`src/rtl/load_store_unit.sv`:
```
`default_nettype none
// ============================================================================
// Module      : load_store_unit
// Description : Memory stage. Runs one load or store per access against a
//               word-organised memory over req/ack, returns extended data.
// Revision    : 1.0 - initial release
// ============================================================================
module load_store_unit #(
    parameter int DATA_WIDTH     = 32,
    parameter int TIMEOUT_CYCLES = 16
) (
    input  logic                  i_clk,
    input  logic                  i_rst_n,
    input  logic                  i_valid,
    output logic                  o_ready,
    input  logic                  i_is_load,
    input  logic                  i_is_store,
    input  logic [2:0]            i_funct3,
    input  logic [DATA_WIDTH-1:0] i_addr,
    input  logic [DATA_WIDTH-1:0] i_wdata,
    input  logic [4:0]            i_rd,
    output logic                  o_mem_req,
    output logic                  o_mem_we,
    output logic [DATA_WIDTH-1:0] o_mem_addr,
    output logic [DATA_WIDTH-1:0] o_mem_wdata,
    output logic [3:0]            o_mem_be,
    input  logic                  i_mem_ack,
    input  logic [DATA_WIDTH-1:0] i_mem_rdata,
    output logic                  o_done,
    output logic                  o_wb_en,
    output logic [4:0]            o_wb_rd,
    output logic [DATA_WIDTH-1:0] o_wb_data,
    output logic                  o_fault
);

    localparam int c_CNT_W = (TIMEOUT_CYCLES > 1) ? $clog2(TIMEOUT_CYCLES) : 1;
    localparam logic [c_CNT_W-1:0] c_CNT_LAST =
        (TIMEOUT_CYCLES > 0) ? c_CNT_W'(TIMEOUT_CYCLES - 1) : '0;

    typedef enum logic [1:0] {
        S_IDLE = 2'd0,
        S_BUSY = 2'd1,
        S_DONE = 2'd2
    } state_t;

    state_t                r_state;
    logic [DATA_WIDTH-1:0] r_addr;
    logic [DATA_WIDTH-1:0] r_wdata;
    logic [2:0]            r_funct3;
    logic [4:0]            r_rd;
    logic                  r_is_load;
    logic                  r_fault;
    logic [c_CNT_W-1:0]    r_cnt;
    logic [4:0]            r_wb_rd;
    logic [DATA_WIDTH-1:0] r_wb_data;

    logic                  w_busy;
    logic                  w_accept;
    logic                  w_f3_ok;
    logic                  w_misaligned;
    logic                  w_reject;
    logic                  w_timeout;
    logic [7:0]            w_byte;
    logic [15:0]           w_half;
    logic [DATA_WIDTH-1:0] w_load_val;
    logic [DATA_WIDTH-1:0] w_st_data;
    logic [3:0]            w_st_be;

    assign w_busy   = (r_state == S_BUSY);
    assign o_ready  = !w_busy;
    assign w_accept = i_valid && o_ready;

    // Legality and alignment are judged on the raw inputs in the accept cycle.
    always_comb begin
        w_f3_ok = 1'b0;
        if (i_is_load && !i_is_store) begin
            case (i_funct3)
                3'b000, 3'b001, 3'b010, 3'b100, 3'b101: w_f3_ok = 1'b1;
                default:                                w_f3_ok = 1'b0;
            endcase
        end else if (i_is_store && !i_is_load) begin
            case (i_funct3)
                3'b000, 3'b001, 3'b010: w_f3_ok = 1'b1;
                default:                w_f3_ok = 1'b0;
            endcase
        end
        w_misaligned = ((i_funct3[1:0] == 2'b01) && i_addr[0]) ||
                       ((i_funct3[1:0] == 2'b10) && (i_addr[1:0] != 2'b00));
        w_reject     = !w_f3_ok || w_misaligned;
    end

    assign w_timeout = (TIMEOUT_CYCLES != 0) && (r_cnt == c_CNT_LAST);

    always_comb begin
        w_byte = i_mem_rdata[8*r_addr[1:0] +: 8];
        w_half = r_addr[1] ? i_mem_rdata[31:16] : i_mem_rdata[15:0];
        case (r_funct3)
            3'b000:  w_load_val = {{24{w_byte[7]}}, w_byte};
            3'b001:  w_load_val = {{16{w_half[15]}}, w_half};
            3'b100:  w_load_val = {24'd0, w_byte};
            3'b101:  w_load_val = {16'd0, w_half};
            default: w_load_val = i_mem_rdata;
        endcase
    end

    always_comb begin
        w_st_data = '0;
        w_st_be   = 4'b0000;
        if (!r_is_load) begin
            case (r_funct3[1:0])
                2'b00: begin
                    w_st_data = {4{r_wdata[7:0]}};
                    w_st_be   = 4'b0001 << r_addr[1:0];
                end
                2'b01: begin
                    w_st_data = {2{r_wdata[15:0]}};
                    w_st_be   = r_addr[1] ? 4'b1100 : 4'b0011;
                end
                default: begin
                    w_st_data = r_wdata;
                    w_st_be   = 4'b1111;
                end
            endcase
        end
    end

    assign o_mem_req   = w_busy;
    assign o_mem_we    = w_busy && !r_is_load;
    assign o_mem_addr  = w_busy ? {r_addr[DATA_WIDTH-1:2], 2'b00} : '0;
    assign o_mem_wdata = w_busy ? w_st_data : '0;
    assign o_mem_be    = w_busy ? w_st_be : 4'b0000;
    assign o_done      = (r_state == S_DONE);
    assign o_fault     = o_done && r_fault;
    assign o_wb_en     = o_done && r_is_load && !r_fault && (r_wb_rd != 5'd0);
    assign o_wb_rd     = r_wb_rd;
    assign o_wb_data   = r_wb_data;

    always_ff @(posedge i_clk or negedge i_rst_n) begin
        if (!i_rst_n) begin
            r_state   <= S_IDLE;
            r_addr    <= '0;
            r_wdata   <= '0;
            r_funct3  <= 3'b000;
            r_rd      <= 5'd0;
            r_is_load <= 1'b0;
            r_fault   <= 1'b0;
            r_cnt     <= '0;
            r_wb_rd   <= 5'd0;
            r_wb_data <= '0;
        end else begin
            case (r_state)
                S_IDLE, S_DONE: begin
                    if (w_accept) begin
                        r_addr    <= i_addr;
                        r_wdata   <= i_wdata;
                        r_funct3  <= i_funct3;
                        r_rd      <= i_rd;
                        r_is_load <= i_is_load;
                        r_fault   <= w_reject;
                        r_cnt     <= '0;
                        if (w_reject) begin
                            r_state <= S_DONE;
                            r_wb_rd <= i_rd;
                        end else begin
                            r_state <= S_BUSY;
                        end
                    end else begin
                        r_state <= S_IDLE;
                    end
                end
                S_BUSY: begin
                    // An ack in the expiry cycle still completes normally.
                    if (i_mem_ack) begin
                        r_state <= S_DONE;
                        r_wb_rd <= r_rd;
                        if (r_is_load) begin
                            r_wb_data <= w_load_val;
                        end
                    end else if (w_timeout) begin
                        r_state <= S_DONE;
                        r_fault <= 1'b1;
                        r_wb_rd <= r_rd;
                    end else if (TIMEOUT_CYCLES != 0) begin
                        r_cnt <= r_cnt + c_CNT_W'(1);
                    end
                end
                default: r_state <= S_IDLE;
            endcase
        end
    end

endmodule
`default_nettype wire

```
`config.mk`:
```
export PLATFORM = ihp-sg13g2
export DESIGN_NAME = load_store_unit
export DESIGN_NICKNAME = d
export VERILOG_FILES = /design/src/rtl/load_store_unit.sv
export SDC_FILE = /design/constraint.sdc
export NUM_CORES = 1
export LEC_CHECK = 0
export BUFFER_PORTS_ARGS = -buffer_cell sg13g2_buf_4
export CAP_MARGIN = 15
export CORE_ASPECT_RATIO = 0.6
export CORE_MARGIN = 24
export CORE_UTILIZATION = 25
export CTS_CLUSTER_DIAMETER = 120
export DETAILED_ROUTE_END_ITERATION = 16
export GPL_ROUTABILITY_DRIVEN = 0
export SLEW_MARGIN = 20
export SYNTH_ARGS = -nofsm -noshare
export SYNTH_HDL_FRONTEND = slang
export SYNTH_SLANG_ARGS = --single-unit
```
`constraint.sdc`:
```
create_clock -name i_clk -period 3.14 [get_ports i_clk]
set_input_delay 0.314 -clock i_clk [delete_from_list [all_inputs] [get_ports i_clk]]
set_output_delay 0.314 -clock i_clk [all_outputs]
set_load 0.01 [all_outputs]
```
==> impl_summary.log, run 1 <==
INFO  metric run_status = complete, but fails checks
INFO  metric failed_checks = fanout limit
INFO  metric synthFlopType = sg13g2_dfrbpq_1
INFO  metric criticalPathCategory = register to output pin
INFO  metric vdd_drop_max = 8.417 mV
INFO  metric wl_per_cell = 36.98 µm
INFO  metric pre_cts_slack = 1.501 ns
INFO  metric worstHoldPathCells = 3
INFO  metric design.final.nets = 980
INFO  metric final_cell_area = 15,610 µm²
INFO  metric ios = 221
INFO  metric ff2ff_path_depth = 7
INFO  metric cp.buffers_inverters = 4
INFO  metric setup_viol = 0
INFO  metric maximum_clock_frequency = 508.3 MHz
INFO  metric synthesis.instances = 579
INFO  metric share_of_post_route_cells_with_drive_strength_above_1 = 0.3140
INFO  metric cts_setup_buffers = 0
INFO  metric detailroute.via_count = 5,209
INFO  metric layout.cells.most_common = sg13g2_buf_4
INFO  metric finalCriticalPeriod = 1.967 ns
INFO  metric cts_buffers = 49
INFO  metric die_area = 66,530 µm²
INFO  metric sw_frac_of_total = 0.2002
INFO  metric place.detailed.instances = 819
INFO  metric ys_ff_latch = 117
INFO  metric cell_internal_pwr = 4.307 mW
INFO  metric first_pass_grt_wire_length = 46,770 µm
INFO  metric cp_top_family = buffers and inverters
INFO  metric worst_setup_path_start_kind = register
INFO  metric maxSlewHeadroom = 0.8585
INFO  metric drt_drc_violations_left = 0
INFO  metric metal3_wirelength_from_detailed_routing = 17,400 µm
INFO  metric routed_via_density = 5.926
INFO  metric metal4RoutedLength = 190 µm
INFO  metric maxCapViolCount = 0
INFO  metric area_growth_syn_to_layout = 43.37%
INFO  metric fill_cells = 2,701
INFO  metric synth_simple_gate_area_frac = 0.1664
INFO  metric delay_of_the_slowest_cell_on_the_worst_path = 0.22 ns
INFO  metric reg2reg_slack = 1.52 ns
INFO  metric area_fraction_in_compound_gates_after_synthesis = 0.07396
INFO  metric p_switching = 1.079 mW
INFO  metric core_area = 42,750 µm²
INFO  metric vias_in_the_first_global_route = 5,797
INFO  metric clock_tree.root_cell = sg13g2_buf_8
INFO  metric layout_worst_path_cycle_share = 0.6265
INFO  metric postPlaceCellArea = 14,040 µm²
INFO  metric cts.htree.levels = 5
INFO  metric initial_core_util = 0.2546
INFO  metric layout_setup_ws = 1.173 ns
INFO  metric rsz0062_at_grt = false
INFO  metric critPathSlowestCell = sg13g2_buf_1
INFO  metric most-common-layout-cells = sg13g2_buf_4 (218), sg13g2_dfrbpq_1 (117), sg13g2_mux2_1 (102), sg13g2_buf_1 (68), sg13g2_nand2_1 (56)
INFO  metric multi_input_comb_area = 4505 µm²
INFO  metric total_power = 5.387 mW
INFO  metric count_of_cells_resized_by_post_cts_repair = 0
INFO  metric final_hold_viol_count = 0
INFO  metric synth_top_cell_by_area = sg13g2_dfrbpq_1
INFO  metric hold_path_class = primary input to register
INFO  metric synth_top_cell_area_share = 0.5266
INFO  metric total_routing_usage_gr = 0.06352
INFO  metric critical_path_cell_count = 7
INFO  metric total_wirelength = 32,500 µm
INFO  metric post_synth_main_area_contributors = sg13g2_dfrbpq_1 (53%), sg13g2_mux2_1 (17%), sg13g2_and2_1 (4.0%), sg13g2_nand2_1 (3.7%), sg13g2_nand3_1 (3.1%)
INFO  metric static-leakage-power = 1829 nW
INFO  metric maximum_count_of_clock_buffers_along_a_single_path = 3
INFO  metric cp_data_required_time = 2.83 ns
INFO  metric drv_fanout = 1
INFO  metric clk_transition_reported_paths = 0.02 ns
INFO  metric clockPowerShare = 0.395
INFO  metric share_of_cell_area_taken_by_muxes_after_synthesis = 0.1735
INFO  metric avgSynthCellArea = 18.80 µm²
INFO  metric yosys_warnings = 1
INFO  metric drt-pass1-iter-count = 4
INFO  metric grt_antenna_before_repair = 0
INFO  metric detailed_placement_hpwl = 27,010 µm
INFO  metric synth_sequential_area_ratio = 0.5266
INFO  metric timing_worst_slew_pin_value = 0.3548 ns
INFO  metric synth_xor_area_frac = 0
INFO  metric core.rowCount = 42
INFO  metric drt-initial-drc-count = 216
INFO  metric worst_clock_skew = 0.007257 ns
INFO  metric pin_count_of_the_biggest_net_entering_global_routing = 17
INFO  metric antenna-diode-count = 0
INFO  metric post_drt_antenna_nets = 0
INFO  metric timing.final.max_slew_violations = 0
INFO  metric wl_metal2 = 14,910 µm
INFO  metric tritoncts_num_sinks = 117
INFO  metric cts_tree = built
INFO  metric path_cells = nand2b_2 > inv_2 > nand2b_1 > buf_1 > buf_1 > a21oi_1 > buf_4
INFO  metric seqPwrFrac = 0.458
INFO  metric share_comb_of_total_power = 0.146
INFO  metric cts_hold_buf = 0
INFO  metric taps = 0
INFO  metric clk_latency = 0.37 ns
INFO  metric path_common_cell = sg13g2_buf_1
INFO  metric path_max_fanout = 8
INFO  metric finalSetupTns = 0 ns
INFO  metric synth_comb_area_leader = multiplexers
INFO  metric chipWidth = 317.4 µm
INFO  metric powerDensity = 345.2 nW/µm²
INFO  metric worstPathArrival = 1.65 ns
INFO  metric height_of_the_chip = 209.6 µm
INFO  metric synth_cell_type_count = 31
INFO  metric netlist_area = 10,880 µm²
INFO  metric globalRoute.totalOverflow = 0
INFO  metric final_cells = 879
INFO  metric numPortBuffers = 218
INFO  metric regArea = 5732 µm²
INFO  metric end_kind = output pin
==> per-stage QoR <==
stage | hold WS (ns) | util
after floorplan | 0.2734 | -
after global placement | 0.2885 | 0.3285
after detailed placement | 0.2922 | 0.3285
after CTS | 0.09867 | 0.3650
after global routing | 0.09473 | 0.3650
final | 0.1224 | 0.3650
==> metal layers <==
layer   share of wire  GRT usage
Metal5              0          0
Metal4         0.0058          0
Metal3           0.54     0.1237
Metal2           0.46     0.1303
==> worst min-delay path, delay by kind of cell <==
kind / cells / cell delay [ns]
compound gates: 1 / 0.04
buf+inv: 1 / 0.06
simple gates: 1 / 0.03
==> cell usage after synthesis, types with 3 or more instances <==
library cell / number
sg13g2_mux2_1: 102
sg13g2_or2_1: 3
sg13g2_dfrbpq_1: 117
sg13g2_nor2_1: 22
sg13g2_buf_1: 16
sg13g2_and2_1: 48
sg13g2_a22oi_1: 17
sg13g2_buf_4: 7
sg13g2_inv_1: 20
sg13g2_a221oi_1: 9
sg13g2_a21oi_1: 33
sg13g2_nand2_1: 56
sg13g2_buf_8: 5
sg13g2_nand3_1: 37
sg13g2_nand2b_1: 6
sg13g2_nor3_1: 18
sg13g2_nor2b_1: 5
sg13g2_o21ai_1: 15
sg13g2_buf_2: 20
sg13g2_or3_1: 4
==> state kept, by name, indices dropped and copies added, names as in the netlist <==
register	cells
o_wb_data	32
r_addr	32
r_wdata	32
o_wb_rd	5
r_rd	5
r_cnt	4
r_funct3	3
r_state	2
r_fault	1
r_is_load	1
==> power groups by stage <==
stage / Clock (mW) / Combinational, mW / Sequential (mW)
after floorplan: 0 / 0.356 / 2.46
after global placement: 0 / 0.791 / 2.48
after detailed placement: 0 / 0.798 / 2.49
after CTS: 2.14 / 0.803 / 2.47
after global routing: 2.23 / 0.861 / 2.50
final: 2.13 / 0.788 / 2.47
==> area by class of cell <==
type                       count  share of cell area
tie                            2           0.0009301
clock buffer                  49             0.09638
inverter                      22            0.007906
clock inverter                11            0.003837
timing repair buffer         287              0.2350
sequential                   117              0.3673
multi-input combinational    391              0.2887
==> path summary, 6_finish.rpt <==
kind / startpoint / endpoint
setup / recovery: r_state[1]$_DFFE_PN0P_ / o_mem_wdata[26]
hold / removal: i_funct3[1] / r_funct3[1]$_DFFE_PN0P_
setup reg to reg: r_state[0]$_DFFE_PN0P_ / r_addr[20]$_DFFE_PN0P_
hold reg to reg: r_cnt[3]$_DFFE_PN0P_ / r_cnt[3]$_DFFE_PN0P_
max in group asynchronous: i_rst_n / r_wdata[15]$_DFFE_PN0P_
min in group asynchronous: i_rst_n / o_wb_rd[3]$_DFFE_PN0P_
==> kinds of logic after synthesis <==
family | after synthesis
buffers and inverters | 70
and+or+nand+nor | 210
AOI/OAI and AO/OA | 78
other | 1
DFF | 117
muxes | 103
(Power assumes the default switching activity.)
==> inputs of run 2 (changes only) <==
--- a/config.mk
+++ b/config.mk
@@ -5,6 +5,7 @@
 export SDC_FILE = /design/constraint.sdc
 export NUM_CORES = 1
 export LEC_CHECK = 0
+export ABC_AREA = 1
 export BUFFER_PORTS_ARGS = -buffer_cell sg13g2_buf_4
 export CAP_MARGIN = 15
 export CORE_ASPECT_RATIO = 0.6
==> constraint.sdc (replaced) <==
create_clock -name i_clk -period 1.7 [get_ports i_clk]
set_input_delay 0.17 -clock i_clk [delete_from_list [all_inputs] [get_ports i_clk]]
set_output_delay 0.17 -clock i_clk [all_outputs]
set_load 0.01 [all_outputs]
==> run 2 against run 1 <==
The flow still finishes with violations (fanout limit). Hold slack worse by 0.079 ns. Sequential cell count unchanged. Total power up 98%. Core utilization up 3.5 points. Combinational power up 140%. Cell count up 21%. Non-clock buffer count up 87. Cell area up 9.4%. Setup slack worse by 1.1 ns. Critical endpoint is now o_mem_addr[29].
==> impl_summary.log, run 2 <==
INFO  metric run_status = complete, but fails checks
INFO  metric failed_checks = fanout limit
INFO  metric layout_worst_path_cycle_share = 0.9380
INFO  metric clk_transition_reported_paths = 0.02 ns
INFO  metric timing_worst_slew_pin_value = 0.3321 ns
INFO  metric post_synth_main_area_contributors = sg13g2_dfrbpq_1 (53%), sg13g2_mux2_1 (9.0%), sg13g2_nor2_1 (6.0%), sg13g2_nand2_1 (5.6%), sg13g2_o21ai_1 (5.3%)
INFO  metric rsz0062_at_grt = false
INFO  metric area_growth_syn_to_layout = 57.36%
INFO  metric netlist_area = 10,850 µm²
INFO  metric synth.top_cells.by_count = sg13g2_dfrbpq_1 (117), sg13g2_nor2_1 (89), sg13g2_nand2_1 (84), sg13g2_inv_1 (64), sg13g2_o21ai_1 (63)
INFO  metric clk_latency = 0.37 ns
INFO  metric vdd_drop_max = 8.339 mV
INFO  metric metal3_wirelength_from_detailed_routing = 16,050 µm
INFO  metric detailed_placement_hpwl = 26,830 µm
INFO  metric design.final.nets = 1,167
INFO  metric tritoncts_num_sinks = 117
INFO  metric fin_hold_ws = 0.04375 ns
INFO  metric numPortBuffers = 218
INFO  metric powerDensity = 624.7 nW/µm²
INFO  metric cts.htree.levels = 5
INFO  metric layout.cells.most_common = sg13g2_buf_4
INFO  metric synthesis.instances = 676
INFO  metric end_kind = output pin
INFO  metric worst_clock_skew = 0.01646 ns
INFO  metric synth_cell_type_count = 26
INFO  metric critPathSlowestCell = sg13g2_dfrbpq_1
INFO  metric most_instantiated_library_cell_after_synthesis = sg13g2_dfrbpq_1
INFO  metric cp_data_required_time = 1.53 ns
INFO  metric ys_ff_latch = 117
INFO  metric synthFlopType = sg13g2_dfrbpq_1
INFO  metric initial_core_util = 0.2542
INFO  metric routed_via_density = 5.604
INFO  metric die_area = 66,340 µm²
INFO  metric detailroute.via_count = 5,974
INFO  metric vias_in_the_first_global_route = 6,573
INFO  metric synth_top_cell_area_share = 0.5285
INFO  metric ios = 221
INFO  metric height_of_the_chip = 209.3 µm
INFO  metric core_area = 42,670 µm²
INFO  metric delay_of_the_slowest_cell_on_the_worst_path = 0.20 ns
INFO  metric hold_path_class = primary input to asynchronous set/reset pin
INFO  metric pin_count_of_the_biggest_net_entering_global_routing = 17
INFO  metric setup_viol = 0
INFO  metric maximum_count_of_clock_buffers_along_a_single_path = 3
INFO  metric grt_antenna_before_repair = 0
INFO  metric avgSynthCellArea = 16.05 µm²
INFO  metric chipWidth = 316.9 µm
INFO  metric synth_top_cell_by_area = sg13g2_dfrbpq_1
INFO  metric share_of_post_route_cells_with_drive_strength_above_1 = 0.2908
INFO  metric drt_drc_violations_left = 0
INFO  metric globalRoute.totalOverflow = 0
INFO  metric taps = 0
INFO  metric first_pass_grt_wire_length = 49,580 µm
INFO  metric timing.final.max_slew_violations = 0
INFO  metric synth_sequential_area_ratio = 0.5285
INFO  metric most-common-layout-cells = sg13g2_buf_4 (223), sg13g2_dfrbpq_1 (116), sg13g2_nor2_1 (88), sg13g2_nand2_1 (83), sg13g2_dlygate4sd3_1 (75)
INFO  metric worstPathArrival = 1.42 ns
INFO  metric maximum_clock_frequency = 627.1 MHz
INFO  metric criticalPathCategory = register to output pin
INFO  metric post_drt_antenna_nets = 0
INFO  metric antenna-diode-count = 0
INFO  metric path_max_fanout = 8
INFO  metric total_routing_usage_gr = 0.06542
INFO  metric cts_buffers = 49
INFO  metric origin_of_the_worst_setup_path = r_state[0]$_DFFE_PN0P_
INFO  metric metal4RoutedLength = 495 µm
INFO  metric static-leakage-power = 1755 nW
INFO  metric cts_tree = built
INFO  metric path_cells = nand2_2 > buf_4 > buf_4 > buf_2 > buf_2 > buf_2 > nor2b_1 > buf_4
INFO  metric reg2reg_from = r_state[0]$_DFFE_PN0P_
INFO  metric finalCriticalPeriod = 1.595 ns
INFO  metric worst_setup_path_start_kind = register
INFO  metric wl_per_cell = 31.84 µm
INFO  metric clock_tree.root_cell = sg13g2_buf_8
INFO  metric maxSlewHeadroom = 0.8675
INFO  metric drt-initial-drc-count = 288
INFO  metric yosys_warnings = 1
INFO  metric finalSetupTns = 0 ns
INFO  metric final_hold_viol_count = 0
INFO  metric total_wirelength = 33,940 µm
INFO  metric maxCapViolCount = 0
INFO  metric core.rowCount = 42
INFO  metric drt-pass1-iter-count = 4
INFO  metric drv_fanout = 1
INFO  metric wl_metal2 = 17,390 µm
==> run 2: changes by cell type in the layout (fill, tap and decap cells not counted), sizes merged, moves of 9 or more <==
cell	before	now
a22oi	17	8
nand2	56	85
mux2	102	54
dlygate4sd3	0	75
nand3	37	23
nor2	24	104
o21ai	15	63
nor2b	5	32
inv	33	77
and2	48	0
buf	336	348
==> run 2: final cells by class <==
| type | instances | area [µm²] |
|---|---|---|
| clock buffer | 49 | 1504 |
| clock inverter | 11 | 59.88 |
| fill | 2623 | 25610 |
| inverter | 66 | 372.0 |
| multi-input combinational | 447 | 4345 |
| sequential | 117 | 5734 |
| tie | 2 | 14.52 |
| timing repair buffer | 374 | 5039 |
==> run 2: kinds of logic after synthesis <==
logic type             after synthesis  synth area share
AND/OR/NAND/NOR                    272            0.2026
multiplexers                        54           0.09033
AO/OA/AOI/OAI                      121            0.1070
buffers and inverters              111           0.07093
other                                1         0.0006691
flip-flops                         117            0.5285
==> run 2: timing repair <==
item                                    in CTS  in global routing
resized for setup                            4                 10
cloned                                       0                  0
hold buffers                                73                  2
setup buffers                                0                  2
endpoints found under the setup margin      14                 25
endpoints found under the hold margin       73                  2
pin swaps                                    0                  2
==> run 2: per-stage QoR <==
| step | cells | worst slack, ns | area, µm² | total power [mW] | utilization |
|---|---|---|---|---|---|
| after floorplan | 677 | 0.7467 | 10850 | 5.557 | - |
| after global placement | 929 | 0.3467 | 14220 | 6.623 | 0.3333 |
| after detailed placement | 929 | 0.2889 | 14220 | 6.640 | 0.3333 |
| after CTS | 1062 | 0.001541 | 16990 | 10.73 | 0.3981 |
| after global routing | 1066 | 0.005792 | 17070 | 11.11 | 0.4000 |
| final | 1066 | 0.1054 | 17070 | 10.66 | 0.4000 |
==> run 2: metal layers <==
layer | global-route usage | share of wire | up-vias
Metal1 | - | - | 3082
Metal2 | 0.1503 | 0.51 | 2805
Metal3 | 0.1147 | 0.47 | 85
Metal4 | 0 | 0.015 | 2
Metal5 | 0 | 0 | -
==> run 2: power by group <==
group / internal, mW / switching, mW
clock network: 2.80 / 1.14
registers: 4.53 / 0.253
logic: 1.06 / 0.866
==> run 2: path summary, 6_finish.rpt <==
check                                            end  slack, ns  cells past startpoint
max                                   o_mem_addr[29]       0.11                      8
min                        o_wb_data[31]$_DFFE_PN0P_       0.04                      1
max reg2reg                o_wb_data[22]$_DFFE_PN0P_       0.33                      7
min reg2reg                 o_wb_data[7]$_DFFE_PN0P_       0.29                      2
max in group asynchronous  o_wb_data[29]$_DFFE_PN0P_       1.13                      3
min in group i_clk           r_funct3[2]$_DFFE_PN0P_       0.04                      3
==> run 2: critical path, delay by kind of cell (launching register included) <==
kind,cells,cell delay [ns]
flops,1,0.20
buf+inv,6,0.66
simple gates,2,0.20
==> inputs of run 3 (changes only) <==
--- a/config.mk
+++ b/config.mk
@@ -8,7 +8,7 @@
 export ABC_AREA = 1
 export BUFFER_PORTS_ARGS = -buffer_cell sg13g2_buf_4
 export CAP_MARGIN = 15
-export CORE_ASPECT_RATIO = 0.6
+export CORE_ASPECT_RATIO = 0.8
 export CORE_MARGIN = 24
 export CORE_UTILIZATION = 25
 export CTS_CLUSTER_DIAMETER = 120
==> run 3 against run 2 <==
The run still ends with fanout limit unresolved. Hold slack worse by 0.030 ns. Register-to-register slack better by 0.09 ns. Sequential cell count unchanged. Cell count up 0.38%. Clock skew fell by 0.010 ns. Clock power about the same. Routed wire length shrank 2.6%. Global-route usage hardly changed. Fmax barely moved. Via count is 2.8% lower. Critical path depth decreased by 1. Critical path type unchanged.
==> impl_summary.log, run 3 (synthesis gave the netlist of run 2 again) <==
INFO  metric seqPwrFrac = 0.451
INFO  metric layout.cells.most_common = sg13g2_buf_4
INFO  metric ff2ff_path_depth = 8
INFO  metric core_area = 42,240 µm²
INFO  metric maxSlewHeadroom = 0.8622
INFO  metric taps = 0
INFO  metric cts.htree.levels = 5
INFO  metric cp.buffers_inverters = 5
INFO  metric fill_cells = 2,595
INFO  metric finalCriticalPeriod = 1.595 ns
INFO  metric reg2reg_slack = 0.42 ns
INFO  metric maximum_count_of_clock_buffers_along_a_single_path = 3
INFO  metric vdd_drop_max = 10.46 mV
INFO  metric share_comb_of_total_power = 0.180
INFO  metric share_of_post_route_cells_with_drive_strength_above_1 = 0.2860
INFO  metric delay_of_the_slowest_cell_on_the_worst_path = 0.24 ns
INFO  metric path_common_cell = sg13g2_buf_2
INFO  metric total_wirelength = 33,040 µm
INFO  metric detailroute.via_count = 5,806
INFO  metric worstHoldPathCells = 3
INFO  metric routed_via_density = 5.426
INFO  metric vias_in_the_first_global_route = 6,333
INFO  metric metal3_wirelength_from_detailed_routing = 14,160 µm
INFO  metric core.rowCount = 48
INFO  metric layout_worst_path_cycle_share = 0.9385
INFO  metric timing.final.max_slew_violations = 0
INFO  metric cp_data_required_time = 1.53 ns
INFO  metric static-leakage-power = 1727 nW
INFO  metric cell_internal_pwr = 8.395 mW
INFO  metric worst_setup_path_start_kind = register
INFO  metric cts_tree = built
INFO  metric grt_antenna_before_repair = 0
INFO  metric run_status = complete, but fails checks
INFO  metric maxCapViolCount = 0
INFO  metric most-common-layout-cells = sg13g2_buf_4 (221), sg13g2_dfrbpq_1 (116), sg13g2_nor2_1 (89), sg13g2_nand2_1 (83), sg13g2_inv_1 (75)
INFO  metric rsz0062_at_grt = true
INFO  metric routed.top_layer = Metal4
INFO  metric initial_core_util = 0.2568
INFO  metric maximum_clock_frequency = 626.8 MHz
INFO  metric timing.rr.end = o_wb_data[13]$_DFFE_PN0P_
INFO  metric pin_count_of_the_biggest_net_entering_global_routing = 17
INFO  metric end_kind = output pin
INFO  metric setup_viol = 0
INFO  metric cp_top_family = buffers and inverters
INFO  metric total_routing_usage_gr = 0.06568
INFO  metric numPortBuffers = 218
INFO  metric area_growth_syn_to_layout = 57.21%
INFO  metric total_power = 10.62 mW
INFO  metric fin_hold_ws = 0.01367 ns
INFO  metric drt-pass1-iter-count = 4
INFO  metric timing_worst_slew_pin_value = 0.3454 ns
INFO  metric globalRoute.totalOverflow = 0
INFO  metric sw_frac_of_total = 0.2091
INFO  metric drt_drc_violations_left = 0
INFO  metric p_switching = 2.220 mW
INFO  metric antenna-diode-count = 0
INFO  metric holdCritStartpoint = i_funct3[2]
INFO  metric drt-initial-drc-count = 225
INFO  metric worstPathArrival = 1.43 ns
INFO  metric clk_latency = 0.37 ns
INFO  metric design.final.nets = 1,171
INFO  metric wl_per_cell = 30.88 µm
INFO  metric drv_fanout = 1
INFO  metric path_cells = buf_2 > buf_2 > buf_2 > buf_4 > a221oi_1 > nor2_1 > buf_4
INFO  metric worst_clock_skew = 0.006151 ns
INFO  metric chipWidth = 280.9 µm
INFO  metric metal4RoutedLength = 503 µm
INFO  metric final_hold_viol_count = 0
INFO  metric powerDensity = 622.6 nW/µm²
INFO  metric tritoncts_num_sinks = 117
INFO  metric reg2reg_from = r_state[1]$_DFFE_PN0P_
INFO  metric cts_buffers = 49
INFO  metric die_area = 65,810 µm²
INFO  metric hold_crit_endpoint = r_funct3[2]$_DFFE_PN0P_
INFO  metric first_pass_grt_wire_length = 48,350 µm
INFO  metric failed_checks = fanout limit
INFO  metric finalSetupTns = 0 ns
INFO  metric ios = 221
INFO  metric finalCoreUtilization = 0.4037
INFO  metric clockPowerShare = 0.369
INFO  metric critPathSlowestCell = sg13g2_dfrbpq_2
INFO  metric height_of_the_chip = 234.3 µm
INFO  metric hold_path_class = primary input to register
INFO  metric clock_tree.root_cell = sg13g2_buf_8
INFO  metric criticalPathCategory = register to output pin
INFO  metric wl_metal2 = 18,380 µm
INFO  metric detailed_placement_hpwl = 26,680 µm
INFO  metric clk_transition_reported_paths = 0.02 ns
INFO  metric path_max_fanout = 8
INFO  metric post_drt_antenna_nets = 0
==> run 3: cell types whose count changed in the layout (fill, tap and decap cells not counted), sizes merged <==
cell         previous run  this run
buf                   348       355
dlygate4sd3            75        72
==> run 3: power groups by stage <==
stage          clock [mW]  sequential [mW]  combinational, mW
3_5_place_dp            0             4.82               1.82
3_3_place_gp            0             4.82               1.80
6_report             3.92             4.79               1.91
5_1_grt              4.12             4.85               2.10
2_1_floorplan           0             4.80              0.755
4_1_cts              3.97             4.80               1.94
==> run 3: final cells by class <==
cell class / count / area, µm² / area share
Tie cell: 2 / 14.52 / 0.0008512
Clock inverter: 11 / 59.88 / 0.003511
Clock buffer: 49 / 1504 / 0.08821
Multi-Input combinational cell: 447 / 4345 / 0.2548
Inverter: 66 / 370.1 / 0.02171
Timing Repair Buffer: 378 / 5024 / 0.2946
Sequential cell: 117 / 5734 / 0.3362
==> run 3: worst max path at each step <==
stage,startpoint,to,cells past startpoint
6_report,r_funct3[1]$_DFFE_PN0P_,o_mem_wdata[24],7
5_1_grt,r_state[1]$_DFFE_PN0P_,o_mem_addr[28],8
4_1_cts,r_funct3[1]$_DFFE_PN0P_,o_mem_wdata[31],7
3_5_place_dp,r_funct3[1]$_DFFE_PN0P_,o_mem_wdata[31],7
3_3_place_gp,r_funct3[1]$_DFFE_PN0P_,o_mem_wdata[31],7
2_1_floorplan,r_funct3[1]$_DFFE_PN0P_,o_mem_wdata[29],7
==> run 3: through the flow <==
| stage | area, µm² | cells | setup slack, ns |
|---|---|---|---|
| 6_report | 17050 | 1070 | 0.1046 |
| 5_1_grt | 17050 | 1070 | -0.004343 |
| 4_1_cts | 17000 | 1067 | 0.007099 |
| 3_5_place_dp | 14250 | 935 | 0.2294 |
| 3_3_place_gp | 14250 | 935 | 0.3042 |
| 2_1_floorplan | 10850 | 677 | 0.7467 |
==> run 3: timing repair <==
| action | 4_1_cts | 5_1_grt |
|---|---|---|
| hold buffers | 72 | 0 |
| endpoints found under the setup margin | 28 | 33 |
| setup buffers | 0 | 3 |
| gates resized for setup | 5 | 12 |
| pin swaps | 0 | 2 |
| endpoints found under the hold margin | 72 | 0 |
==> run 3: tightest hold or removal path: cells and delay by family <==
kind / cells / cell delay [ns]
compound gates: 1 / 0.06
buf+inv: 2 / 0.11
==> run 3: per-layer routing <==
layer | vias up | GRT usage
Metal5 | - | 0
Metal2 | 2638 | 0.1661
Metal1 | 3090 | -
Metal4 | 0 | 0.0006535
Metal3 | 78 | 0.1030
